===== src/rtl/config_loader.sv =====
// Byte-stream config loader: assembles DATA_W/8 bytes MSB-first, writes the config register once, then checks the read-back.
// Optional build macro CFG_LOADER_TIMEOUT_EN drops a partial word after TIMEOUT_CYCLES idle cycles.
`timescale 1ns/1ps

module config_loader #(
  parameter int DATA_W         = 32,
  parameter int ERR_CNT_W      = 8,
  parameter int TIMEOUT_CYCLES = 255
) (
  input  logic                 clk,
  input  logic                 rst,
  input  logic [7:0]           byte_in,
  input  logic                 byte_valid,
  output logic                 byte_ready,
  output logic                 cfg_wen,
  output logic [DATA_W-1:0]    cfg_data,
  input  logic [DATA_W-1:0]    cfg_rdata,
  output logic                 busy,
  output logic                 done,
  output logic                 ok,
  output logic [ERR_CNT_W-1:0] err_cnt
);

  localparam int NBYTES = DATA_W / 8;
  localparam int IdxW   = (NBYTES > 1) ? $clog2(NBYTES) : 1;
  localparam logic [IdxW-1:0] LastIdx = IdxW'(NBYTES - 1);

  if ((DATA_W % 8) != 0 || DATA_W < 8 || TIMEOUT_CYCLES < 1) begin : g_bad_params
    $error("config_loader: DATA_W must be a positive multiple of 8 and TIMEOUT_CYCLES >= 1");
  end

  typedef enum logic [1:0] {
    Collect,
    Write,
    Check
  } state_t;

  state_t                 state_q;
  logic [IdxW-1:0]        byteIdx_q;
  logic [DATA_W-1:0]      word_q;
  logic [DATA_W-1:0]      word_d;
  logic [DATA_W-1:0]      cfgData_q;
  logic                   byteReady_q;
  logic                   cfgWen_q;
  logic                   busy_q;
  logic                   done_q;
  logic                   ok_q;
  logic [ERR_CNT_W-1:0]   errCnt_q;
  logic                   accept;

`ifdef CFG_LOADER_TIMEOUT_EN
  localparam int ToW = $clog2(TIMEOUT_CYCLES + 1);
  localparam logic [ToW-1:0] IdleLast = ToW'(TIMEOUT_CYCLES - 1);
  logic [ToW-1:0] idle_q;
`endif

  function automatic logic [ERR_CNT_W-1:0] satInc(input logic [ERR_CNT_W-1:0] v);
    return (v == '1) ? v : v + 1'b1;
  endfunction

  // byteReady_q is high exactly while in Collect, so it doubles as the accept qualifier
  assign accept = byte_valid && byteReady_q;
  assign word_d = (word_q << 8) | DATA_W'(byte_in);

  always_ff @(posedge clk or negedge rst) begin
    if (!rst) begin
      state_q     <= Collect;
      byteIdx_q   <= '0;
      word_q      <= '0;
      cfgData_q   <= '0;
      byteReady_q <= 1'b1;
      cfgWen_q    <= 1'b0;
      busy_q      <= 1'b0;
      done_q      <= 1'b0;
      ok_q        <= 1'b0;
      errCnt_q    <= '0;
`ifdef CFG_LOADER_TIMEOUT_EN
      idle_q      <= '0;
`endif
    end else begin
      cfgWen_q <= 1'b0;
      done_q   <= 1'b0;
      case (state_q)
        Collect: begin
          if (accept) begin
            word_q <= word_d;
`ifdef CFG_LOADER_TIMEOUT_EN
            idle_q <= '0;
`endif
            if (byteIdx_q == LastIdx) begin
              byteIdx_q   <= '0;
              cfgData_q   <= word_d;
              cfgWen_q    <= 1'b1;
              byteReady_q <= 1'b0;
              busy_q      <= 1'b1;
              state_q     <= Write;
            end else begin
              byteIdx_q <= byteIdx_q + 1'b1;
            end
          end
`ifdef CFG_LOADER_TIMEOUT_EN
          else if (byteIdx_q != '0) begin
            // abandoned partial word: report it like a rejected write, without touching the register
            if (idle_q == IdleLast) begin
              idle_q    <= '0;
              byteIdx_q <= '0;
              word_q    <= '0;
              done_q    <= 1'b1;
              ok_q      <= 1'b0;
              errCnt_q  <= satInc(errCnt_q);
            end else begin
              idle_q <= idle_q + 1'b1;
            end
          end
`endif
        end
        Write: begin
          state_q <= Check;
        end
        Check: begin
          ok_q        <= (cfg_rdata == cfgData_q);
          done_q      <= 1'b1;
          if (cfg_rdata != cfgData_q) begin
            errCnt_q <= satInc(errCnt_q);
          end
          byteReady_q <= 1'b1;
          busy_q      <= 1'b0;
          state_q     <= Collect;
        end
        default: begin
          state_q <= Collect;
        end
      endcase
    end
  end

  assign byte_ready = byteReady_q;
  assign cfg_wen    = cfgWen_q;
  assign cfg_data   = cfgData_q;
  assign busy       = busy_q;
  assign done       = done_q;
  assign ok         = ok_q;
  assign err_cnt    = errCnt_q;

endmodule


===== config.mk =====
export PLATFORM = asap7
export DESIGN_NAME = config_loader
export DESIGN_NICKNAME = d
export VERILOG_FILES = /design/src/rtl/config_loader.sv
export SDC_FILE = /design/constraint.sdc
export NUM_CORES = 1
export LEC_CHECK = 0
export BUFFER_PORTS_ARGS = -buffer_cell BUFx2_ASAP7_75t_R
export CORE_MARGIN = 2.5
export CORE_UTILIZATION = 25
export CORNER = BC
export CTS_CLUSTER_DIAMETER = 50
export CTS_CLUSTER_SIZE = 40
export DETAILED_ROUTE_END_ITERATION = 8
export PLACE_DENSITY = 0.45
export SLEW_MARGIN = 20
export SYNTH_ARGS = -nofsm -noshare
export SYNTH_HDL_FRONTEND = slang
export SYNTH_SLANG_ARGS = --single-unit

===== constraint.sdc =====
# times in ps, capacitances in fF
create_clock -name clk -period 440 [get_ports clk]
set_input_delay 44 -clock clk [delete_from_list [all_inputs] [get_ports clk]]
set_output_delay 44 -clock clk [all_outputs]
set_load 5 [all_outputs]

Word level (Yosys, flattened, before mapping)
Cells that the tools add are included.
{"block": "word_totals", "latchBits": 0, "romBits": 0, "ramBits": 0, "out_inout_bits": 45, "memories": 0, "register_bits": 73, "in_bits": 43, "word_cells": 44}
{"block": "op_classes", "n_reduce_logical": 8, "bitwise": 2, "magnitude_cmp": 0, "shift": 0, "n_div": 0, "muxes": 14, "n_mul": 0, "add_sub_neg": 2, "n_eq_ne": 8}
{"cell": "equality test 32 bit", "count": 1}
{"cell": "inequality test 32 bit", "count": 1}
{"cell": "bitwise OR 32 x 8 -> 32 bit", "count": 1}
{"cell": "AND reduction 3 bit", "count": 3}
{"cell": "adder 8 x 1 -> 8 bit (second input constant)", "count": 1}
{"cell": "equality test 8 bit (second input constant)", "count": 1}
{"cell": "two-way mux 1 bit", "count": 8}
{"cell": "two-way mux 2 bit", "count": 3}
{"cell": "equality test 2 bit (second input constant)", "count": 2}
{"cell": "inequality test 2 bit (second input constant)", "count": 2}
{"cell": "case mux 1 bit (2 select lines)", "count": 2}
{"cell": "case mux 2 bit (2 select lines)", "count": 1}
{"cell": "AND reduction 2 bit", "count": 2}
{"cell": "adder 2 x 1 -> 2 bit (second input constant)", "count": 1}
{"cell": "equality test 2 x 1 -> 1 bit (second input constant)", "count": 1}
{"cell": "zero test 2 bit", "count": 1}
{"cell": "nonzero test 2 bit", "count": 1}
{"cell": "logical AND 1 bit", "count": 1}
{"cell": "inverter 1 bit", "count": 1}

Longest topological paths before layout
Gate-level depths: netlist of run 1.
{"block": "logic_depth", "word_depth": 4, "ltp_mapped": 8, "mapped_depth_nobuf": 6}

Worst setup path before layout of run 1
No wires, ideal clock.
{"block": "synth_path", "path_kind": "register -> register", "startpoint": "register state_q[0]", "endpoint": "register cfgData_q[23] (netlist: cfg_data[23])", "period_less_slack_ps": 193.1, "t_required_ps": 425.3, "path_stages_with_launch": 9, "arrival_time_ps": 178.4, "path_buffers": 3, "slack_ps": 246.9, "setup_ps": 14.7, "path_cell_list": "DFFASRHQNx1 > INVx1 > OR4x1 > OR3x1 > BUFx4f > INVx3 > BUFx6f > BUFx6f > OA21x2"}
{"block": "synth_between", "elab_chain_len": 2}
{"element": "start: declaration", "line": "38", "rtl": "state_t state_q;"}
{"element": "start signal: assignment", "line": "67", "rtl": "state_q <= Collect;"}
{"element": "start signal: assignment", "line": "96", "rtl": "state_q <= Write;"}
{"element": "start signal: assignment", "line": "118", "rtl": "state_q <= Check;"}
{"element": "zero test 2 bit", "line": "83", "rtl": "case (state_q)"}
{"element": "AND reduction 3 bit (no source line)"}
{"element": "end signal: assignment", "line": "92", "rtl": "cfgData_q <= word_d;"}
{"element": "end: declaration", "line": "42", "rtl": "logic [DATA_W-1:0] cfgData_q;"}
No other way between the ends.
A chain may end at the register's enable or synchronous reset.

Final worst setup path of run 1
{"block": "layout_path", "startpoint": "register state_q[0]", "endpoint": "register cfgData_q[5] (netlist: cfg_data[5])"}
Same word-level chain as after synthesis.

==> flow_summary.ini, run 1 <==
[detailed_routing]
vias = 3310
drt_iter0_drc = 42
ant_nets = 0
viasPerCell = 5.54
drt_wl_total_um = 1260
route.detailed.drc = 0
post_drt_wl_per_cell_um = 2.10
drt_first_pass_iters = 4

[clock_tree]
clkTransAtPathRegs_ps = 17
numCtsBuffers = 9
cts.hold.buffers_added = 0
htreeDepth = 3
cts-resized-gates = 0
cts_tree = built
cts_setup_buffers = 0
worstSkewPairLatency_ps = 47
root_buffer = BUFx4
cts.path.max_buffers = 2
cts_sinks = 73

[worst_setup_path]
crit_family = simple AND/OR/NAND/NOR gates
cp_num_buf_inv = 3
crit_slowest_cell = INVx3
cpPeakStageDelay_ps = 52
crit_required_ps = 473
rr_endpoint = cfg_data[5]
worst-setup-path-type = flip-flop to flip-flop
worstPathArrival_ps = 352
reg2reg_slack_ps = 121
r2r_start = state_q[0]
path_cells = INVx1 -> OR4x1 -> BUFx3 -> OR3x1 -> INVx3 -> AND2x2 -> AO21x1
cp-start-kind = flip-flop
r2r_cells = 7
crit_fanout = 58
endpoint_kind = flip-flop

[synth]
ys_types = 27
synth.cell_area_um2 = 52.7
synth_top_area_share = 0.525
ys_ff_latch = 73
yosys-top-cells-area = DFFASRHQNx1 (53%), XNOR2x1 (9.6%), OA21x2 (5.0%)
syn_area_per_cell_um2 = 0.161
ys_warn_count = 1
syn_inst = 328
yosysTopAreaCell = DFFASRHQNx1
yosysSeqAreaShare = 0.525

[pwr]
powerDensity_mw_per_mm2 = 20300
leakagePower_nw = 33.1
power_mw = 1.34
max-vdd-ir-drop_uv = 3110

[floorplanning]
start_util = 0.254
die_w_um = 19.5
row_count = 53
pin_count = 88
core_um2 = 207
die_area_um2 = 381
die_h_um = 19.5

[timing]
skew_ps = 2.70
whs_ps = 9.59
min_period_ps = 319
rsz0062_at_grt = no
hold_viol_final = 0
setup_tns_ps = 0
maxSlewViolCount = 0
fin_crit_sh = 0.725
setup_viol = 0
worstMarginPinSlew_ps = 180
fmax_mhz = 3140
max_slew_margin = 0.439

[layout]
design_area_um2 = 66.0
final_util = 0.319
num_antenna_cells = 0
drive_gt1_frac = 0.350
area.growth.synth_to_final_pct = 25.3
final_nets = 531

[global_routing]
grt_max_degree = 59
grt_pass1_vias = 3226
grt-ovfl-total = 0
grt_pass1_wl_um = 1890
grt_util_all_layers = 0.0405

[placed_design]
dpl_cell_area_um2 = 64.1
gp_congestion = 0.527
io_buffer_count = 87
place_hpwl_um = 1010

[hold_path]
hold-path-endpoint = word_q[4]
hp-class = input port to flip-flop
worstHoldStart = byte_in[4]
holdPathStages = 2

[run]
maxCapViolations = 0

[status]
status = completed
==> worst register-to-register path: cells and delay by family (launching register included) <==
family | cells | stage delay, ps
buffers and inverters | 3 | 94
DFF | 1 | 48
and+or+nand+nor | 3 | 151
AOI/OAI and AO/OA | 1 | 12
==> cells by family after synthesis <==
family | share of synthesized area
AOI/OAI and AO/OA | 0.127
xor gates and xnor gates | 0.124
buffers and inverters | 0.0684
DFF | 0.525
other | 0.000831
and+or+nand+nor | 0.154
==> synth_stat cells <==
library cell and instances:
DFFASRHQNx1 73, INVx1 51, XNOR2x1 29, NAND2x1 27, AND2x2 26, OA21x2 26
AOI21x1 20, AO21x1 17, NOR2x1 10, OR4x1 9, XNOR2x2 9, AND3x1 6
BUFx2 5, BUFx3 3, OR5x1 3, AND4x2 2, BUFx6f 2, AND2x6 1
AND3x2 1, AND4x1 1, BUFx12f 1, BUFx4f 1, INVx3 1, OA31x2 1
OR3x1 1, OR3x4 1, TIEHIx1 1
==> how the worst max path moves through the flow <==
stage                     cells past startpoint       start  slack (ps)            to
after floorplan                               8  state_q[0]         247  cfg_data[23]
after global placement                        8  byte_valid         137   cfg_data[7]
after detailed placement                      8  byte_valid         135   cfg_data[7]
after CTS                                     7  state_q[0]         138   cfg_data[6]
after global routing                          7  state_q[0]         108   cfg_data[5]
final                                         7  state_q[0]         121   cfg_data[5]
==> report_power, final <==
group / total (mW) / internal (mW) / switching (mW)
Clock: 0.189 / 0.104 / 0.0853
Combinational: 0.611 / 0.284 / 0.328
Sequential: 0.542 / 0.424 / 0.117
Total: 1.34 / 0.811 / 0.531
==> cell type report <==
class                           count  area, um2
Fill cell                        1003        141
Sequential cell                    73       27.7
Multi-Input combinational cell    190       21.3
Timing Repair Buffer               89       6.52
Tie cell                           73       3.19
Tap cell                          106       3.09
Inverter                           52       2.30
Clock buffer                       14       1.81
Clock inverter                      1     0.0729
==> cell usage in the layout, fill, tap and decap left out, types with 10 or more instances in the layout <==
cell type / count
AND2x2: 26
XNOR2x1: 29
INVx1: 51
NAND2x1: 27
DFFASRHQNx1: 73
BUFx2: 88
AO21x1: 17
TIEHIx1: 73
OA21x2: 26
AOI21x1: 20
NOR2x1: 10
==> per-stage QoR <==
stage                     std cells  setup slack (ps)
final                           598               121
after global routing            598               108
after CTS                       598               138
after detailed placement        583               135
after global placement          583               137
after floorplan                 400               247
==> state kept, by name, indices dropped and copies added, names as in the netlist <==
| name | flops |
|---|---|
| done | 1 |
| byte_ready | 1 |
| busy | 1 |
| cfg_wen | 1 |
| cfg_data | 32 |
| ok | 1 |
| byteIdx_q | 2 |
| state_q | 2 |
| word_q | 24 |
| err_cnt | 8 |
==> layer usage <==
metal	track usage	wire [um]	vias to the layer above
M6	0	0	0
M4	0.0230	134	62
M2	0.0826	479	1857
M3	0.0711	548	166
M1	-	-	1225
M5	0.0245	93	0
M7	0	0	-
Note: power is estimated with default switching activity, not from simulation.
==> run 2: changes to the inputs <==
--- a/config.mk
+++ b/config.mk
@@ -12,7 +12,7 @@
 export CTS_CLUSTER_DIAMETER = 50
 export CTS_CLUSTER_SIZE = 40
 export DETAILED_ROUTE_END_ITERATION = 8
-export PLACE_DENSITY = 0.45
+export PLACE_DENSITY = 0.46
 export SLEW_MARGIN = 20
 export SYNTH_ARGS = -nofsm -noshare
 export SYNTH_HDL_FRONTEND = slang
==> constraint.sdc (replaced) <==
# times in ps, capacitances in fF
create_clock -name clk -period 265 [get_ports clk]
set_input_delay 26.5 -clock clk [delete_from_list [all_inputs] [get_ports clk]]
set_output_delay 26.5 -clock clk [all_outputs]
set_load 5 [all_outputs]
==> run 2 against run 1 <==
Effect of this change:
- sequential share of layout area decreased by 0.96 points
- sequential cell count unchanged
- die area unchanged
- final area increased by 2.3%
- register-to-register slack got worse by 72 ps
- sequential power increased by 66%
- combinational power increased by 69%
- hold slack got worse by 7.1 ps
- clock-buffer cell count increased by 2
- fmax increased by 48%
- largest cell class unchanged
==> flow_summary.ini, run 2 (synthesis gave the netlist of run 1 again) <==
[global_routing]
grt-ovfl-total = 0
grt_util_all_layers = 0.0408
grt_pass1_wl_um = 1910
grt_pass1_vias = 3287
grt_max_degree = 48

[hold_path]
hp-class = input port to asynchronous set/reset pin

[pwr]
sw_frac_of_total = 0.391
comb_power_share = 0.452
max-vdd-ir-drop_uv = 4750
clockPowerShare = 0.153
p_int_mw = 1.38
power_frac_seq = 0.396
powerDensity_mw_per_mm2 = 33600
p_sw_mw = 0.887
leakagePower_nw = 34.5

[layout]
final_cell_mix = BUFx2 (97), DFFASRHQNx1 (73), TIEHIx1 (73), INVx1 (51), XNOR2x1 (29)
final_nets = 545
area.growth.synth_to_final_pct = 28.3
layout_commonest_cell = BUFx2
design_area_um2 = 67.5
final_util = 0.326
largest_register_ffs = 32
num_antenna_cells = 0
drive_gt1_frac = 0.369

[worst_setup_path]
crit_fanout = 22
endpoint_kind = flip-flop
worstPathArrival_ps = 250
r2r_start = state_q[0]
cp-start-kind = flip-flop
crit_required_ps = 299
crit_start = state_q[0]
worst-setup-path-type = flip-flop to flip-flop

[placed_design]
place_hpwl_um = 1010
gp_congestion = 0.510
io_buffer_count = 87
dpl_cell_area_um2 = 64.7

[timing]
worstMarginPinSlew_ps = 99.1
setup_tns_ps = 0
maxSlewViolCount = 0
fmax_mhz = 4630
rsz0062_at_grt = no
min_period_ps = 216
fin_crit_sh = 0.816
setup_viol = 0
hold_viol_final = 0
skew_ps = 2.78
max_slew_margin = 0.690

[floorplanning]
pin_count = 88
start_util = 0.254
die_w_um = 19.5
core_um2 = 207
die_h_um = 19.5
row_count = 53
die_area_um2 = 381

[clock_tree]
root_buffer = BUFx4
numCtsBuffers = 9
cts-resized-gates = 0
cts.path.max_buffers = 2
cts_tree = built
htreeDepth = 3
worstSkewPairLatency_ps = 47
clkTransAtPathRegs_ps = 17
cts_sinks = 73

[detailed_routing]
route.detailed.drc = 0
ant_nets = 0
drt_iter0_drc = 36
drt_wl_total_um = 1270
drt_first_pass_iters = 4
post_drt_wl_per_cell_um = 2.07
vias = 3318
viasPerCell = 5.41

[run]
maxCapViolations = 0

[status]
status = completed
run 2: power by group through the flow:
stage          sequential, mW  clock (mW)  combinational [mW]
6_report                0.898       0.346                1.03
5_1_grt                 0.915       0.367                1.08
4_1_cts                 0.903       0.354                1.04
3_5_place_dp            0.914           0                1.04
3_3_place_gp            0.912           0                1.04
2_1_floorplan           0.885           0               0.820
run 2: worst max-delay path, stage by stage, from the launching register on:
cell and delay, ps:
DFFASRHQNx1 48, INVx1 13, OR4x1 31, OR3x1 28, INVx3 25, BUFx6f 26, AND2x2 18, AO21x1 11
run 2: cell type report:
| class | instances | area, um2 |
|---|---|---|
| Fill cell | 1031 | 140 |
| Multi-Input combinational cell | 190 | 21.3 |
| Inverter | 52 | 2.30 |
| Sequential cell | 73 | 27.7 |
| Timing Repair Buffer | 103 | 7.79 |
| Tap cell | 106 | 3.09 |
| Tie cell | 73 | 3.19 |
| Clock buffer | 16 | 2.16 |
run 2: routing by layer:
layer	GRT usage	routed length, um	vias up
M7	0	0	-
M6	0	0	0
M5	0.0224	94	2
M4	0.0225	122	67
M3	0.0759	572	144
M2	0.0805	482	1848
M1	-	-	1257
run 2: path summary, 6_finish.rpt:
kind | slack (ps) | endpoint | depth (start not counted)
worst max-delay path | 49 | cfg_data[1] | 7
min in group clk | 4 | word_q[5] | 3
worst min-delay path | 2 | cfg_data[5] | 2
worst max register to register | 49 | cfg_data[1] | 7
worst min register to register | 40 | busy | 1
max in group asynchronous | 177 | byte_ready | 3
run 2: per-stage QoR:
step / worst slack (ps) / total power [mW] / instances / hold slack, ps
4_1_cts: 47.8 / 2.30 / 613 / 2.00
5_1_grt: 40.4 / 2.36 / 613 / 1.29
6_report: 48.9 / 2.27 / 613 / 2.50
3_3_place_gp: 53.7 / 1.95 / 588 / 39.2
2_1_floorplan: 71.9 / 1.70 / 400 / 0.708
3_5_place_dp: 50.6 / 1.95 / 588 / 40.1
run 2: what timing repair did:
| action | CTS | global route |
|---|---|---|
| hold buffers | 9 | 0 |
| setup buffers | 0 | 0 |
| setup endpoints to repair | 0 | 0 |
| endpoints found under the hold margin | 34 | 0 |
==> run 3: changes to the inputs <==
--- a/config.mk
+++ b/config.mk
@@ -12,7 +12,7 @@
 export CTS_CLUSTER_DIAMETER = 50
 export CTS_CLUSTER_SIZE = 40
 export DETAILED_ROUTE_END_ITERATION = 8
-export PLACE_DENSITY = 0.46
+export PLACE_DENSITY = 0.45
 export SLEW_MARGIN = 20
 export SYNTH_ARGS = -nofsm -noshare
 export SYNTH_HDL_FRONTEND = slang
==> constraint.sdc (replaced) <==
# times in ps, capacitances in fF
create_clock -name clk -period 210 [get_ports clk]
set_input_delay 21 -clock clk [delete_from_list [all_inputs] [get_ports clk]]
set_output_delay 21 -clock clk [all_outputs]
set_load 5 [all_outputs]
==> run 3 against run 2 <==
Effect of this change:
- setup slack got worse by 43 ps
- critical path type unchanged
- sequential power increased by 26%
- largest power group unchanged
- critical path depth decreased by 1
- sequential share of layout area decreased by 0.46 points
- core utilization increased by 0.37 points
- combinational power increased by 28%
- clock skew decreased by 0.080 ps
==> flow_summary.ini, run 3 (synthesis gave the netlist of run 1 again) <==
[worst_setup_path]
worst-setup-path-type = flip-flop to flip-flop
cpPeakStageDelay_ps = 49
path_cells = XNOR2x1 -> OR4x1 -> OR4x1 -> OA31x2 -> AND3x2 -> XNOR2x1
endpoint_kind = flip-flop
crit_fanout = 9
reg2reg_slack_ps = 6
crit_required_ps = 244
crit_slowest_cell = DFFASRHQNx1
crit_family = simple AND/OR/NAND/NOR gates
cp_num_buf_inv = 0
cp-start-kind = flip-flop
worstPathArrival_ps = 238

[hold_path]
hp-class = input port to flip-flop

[pwr]
clockPowerShare = 0.129
sw_frac_of_total = 0.403
powerDensity_mw_per_mm2 = 41100
p_sw_mw = 1.13
p_int_mw = 1.68
max-vdd-ir-drop_uv = 7160
power_mw = 2.81
leakagePower_nw = 34.9
power_frac_seq = 0.401
comb_power_share = 0.470

[layout]
design_area_um2 = 68.3
final_cell_mix = BUFx2 (107), DFFASRHQNx1 (73), TIEHIx1 (73), INVx1 (51), XNOR2x1 (29)
area.growth.synth_to_final_pct = 29.7
final_util = 0.330
drive_gt1_frac = 0.387
final_nets = 560
final.fill_count = 1048
layout_commonest_cell = BUFx2
fin_cells = 628
num_antenna_cells = 0
largest_register_ffs = 32

[floorplanning]
die_h_um = 19.5
die_w_um = 19.5
core_um2 = 207
start_util = 0.254
die_area_um2 = 381
pin_count = 88
row_count = 53

[clock_tree]
cts_sinks = 73
htreeDepth = 3
cts.path.max_buffers = 2
cts-resized-gates = 0
clkTransAtPathRegs_ps = 17
root_buffer = BUFx4
worstSkewPairLatency_ps = 48
numCtsBuffers = 9
cts_tree = built

[timing]
min_period_ps = 204
rsz0062_at_grt = no
worstMarginPinSlew_ps = 101
fmax_mhz = 4900
skew_ps = 2.70
maxSlewViolCount = 0
whs_ps = 6.23
fin_crit_sh = 0.972
worst_slack_ps = 5.94
setup_tns_ps = 0
hold_viol_final = 0
max_slew_margin = 0.686
setup_viol = 0

[global_routing]
grt_util_all_layers = 0.0419
grt_max_degree = 32
grt-ovfl-total = 0
grt_pass1_vias = 3362
grt_pass1_wl_um = 1950

[status]
status = completed

[placed_design]
dp_cells = 591
dpl_cell_area_um2 = 65.1
post-place-ws_ps = 4.43
gp_congestion = 0.517
io_buffer_count = 87
place_hpwl_um = 1040

[detailed_routing]
drt_first_pass_iters = 4
route.detailed.drc = 0
drt_wl_total_um = 1290
vias = 3447
drt_iter0_drc = 57
post_drt_wl_per_cell_um = 2.06
viasPerCell = 5.49
ant_nets = 0

[run]
maxCapViolations = 0
-- run 3: path summary, 6_finish.rpt --
check                                  start     endpoint  depth (start not counted)
worst min register to register            ok           ok                          1
worst max-delay path            cfg_data[19]   err_cnt[1]                          6
max in group asynchronous                rst  cfg_data[5]                          4
min in group asynchronous                rst    word_q[0]                          3
worst max register to register  cfg_data[19]   err_cnt[1]                          6
worst min-delay path              byte_valid         busy                          4
-- run 3: timing repair --
item                                   CTS  global route
setup buffers                            0             2
endpoints found under the hold margin   43             0
setup endpoints to repair                0             6
hold buffers                            19             0
-- run 3: per-layer routing --
metal  vias to the layer above  global-route usage  share of wire  routed length [um]
M6                           0                   0              0                   0
M1                        1287                   -              -                   -
M2                        1944              0.0886           0.40                 521
M4                          65              0.0183          0.079                 102
M7                           -                   0              0                   0
M3                         151              0.0768           0.45                 584
M5                           0              0.0228          0.065                  84
-- run 3: power groups by stage --
stage	Combinational (mW)	Sequential, mW	Clock, mW
6_report	1.32	1.13	0.363
2_1_floorplan	1.03	1.12	0
4_1_cts	1.34	1.13	0.371
5_1_grt	1.39	1.15	0.391
3_3_place_gp	1.32	1.15	0
3_5_place_dp	1.33	1.15	0
-- run 3: layout make-up --
cell class	instances	area, um2	area share
tie	73	3.19	0.0467
tap	106	3.09	0.0452
multi-input combinational	190	21.3	0.312
inverter	52	2.30	0.0337
sequential	73	27.7	0.405
clock buffer	12	1.40	0.0205
timing repair buffer	118	9.01	0.132
clock inverter	4	0.306	0.00448
-- run 3: worst register-to-register path, delay by kind of cell (launching register included) --
family                    cells  stage delay, ps
xor gates and xnor gates      2              28
DFF                           1              49
and+or+nand+nor               3              85
AOI/OAI and AO/OA             1              29
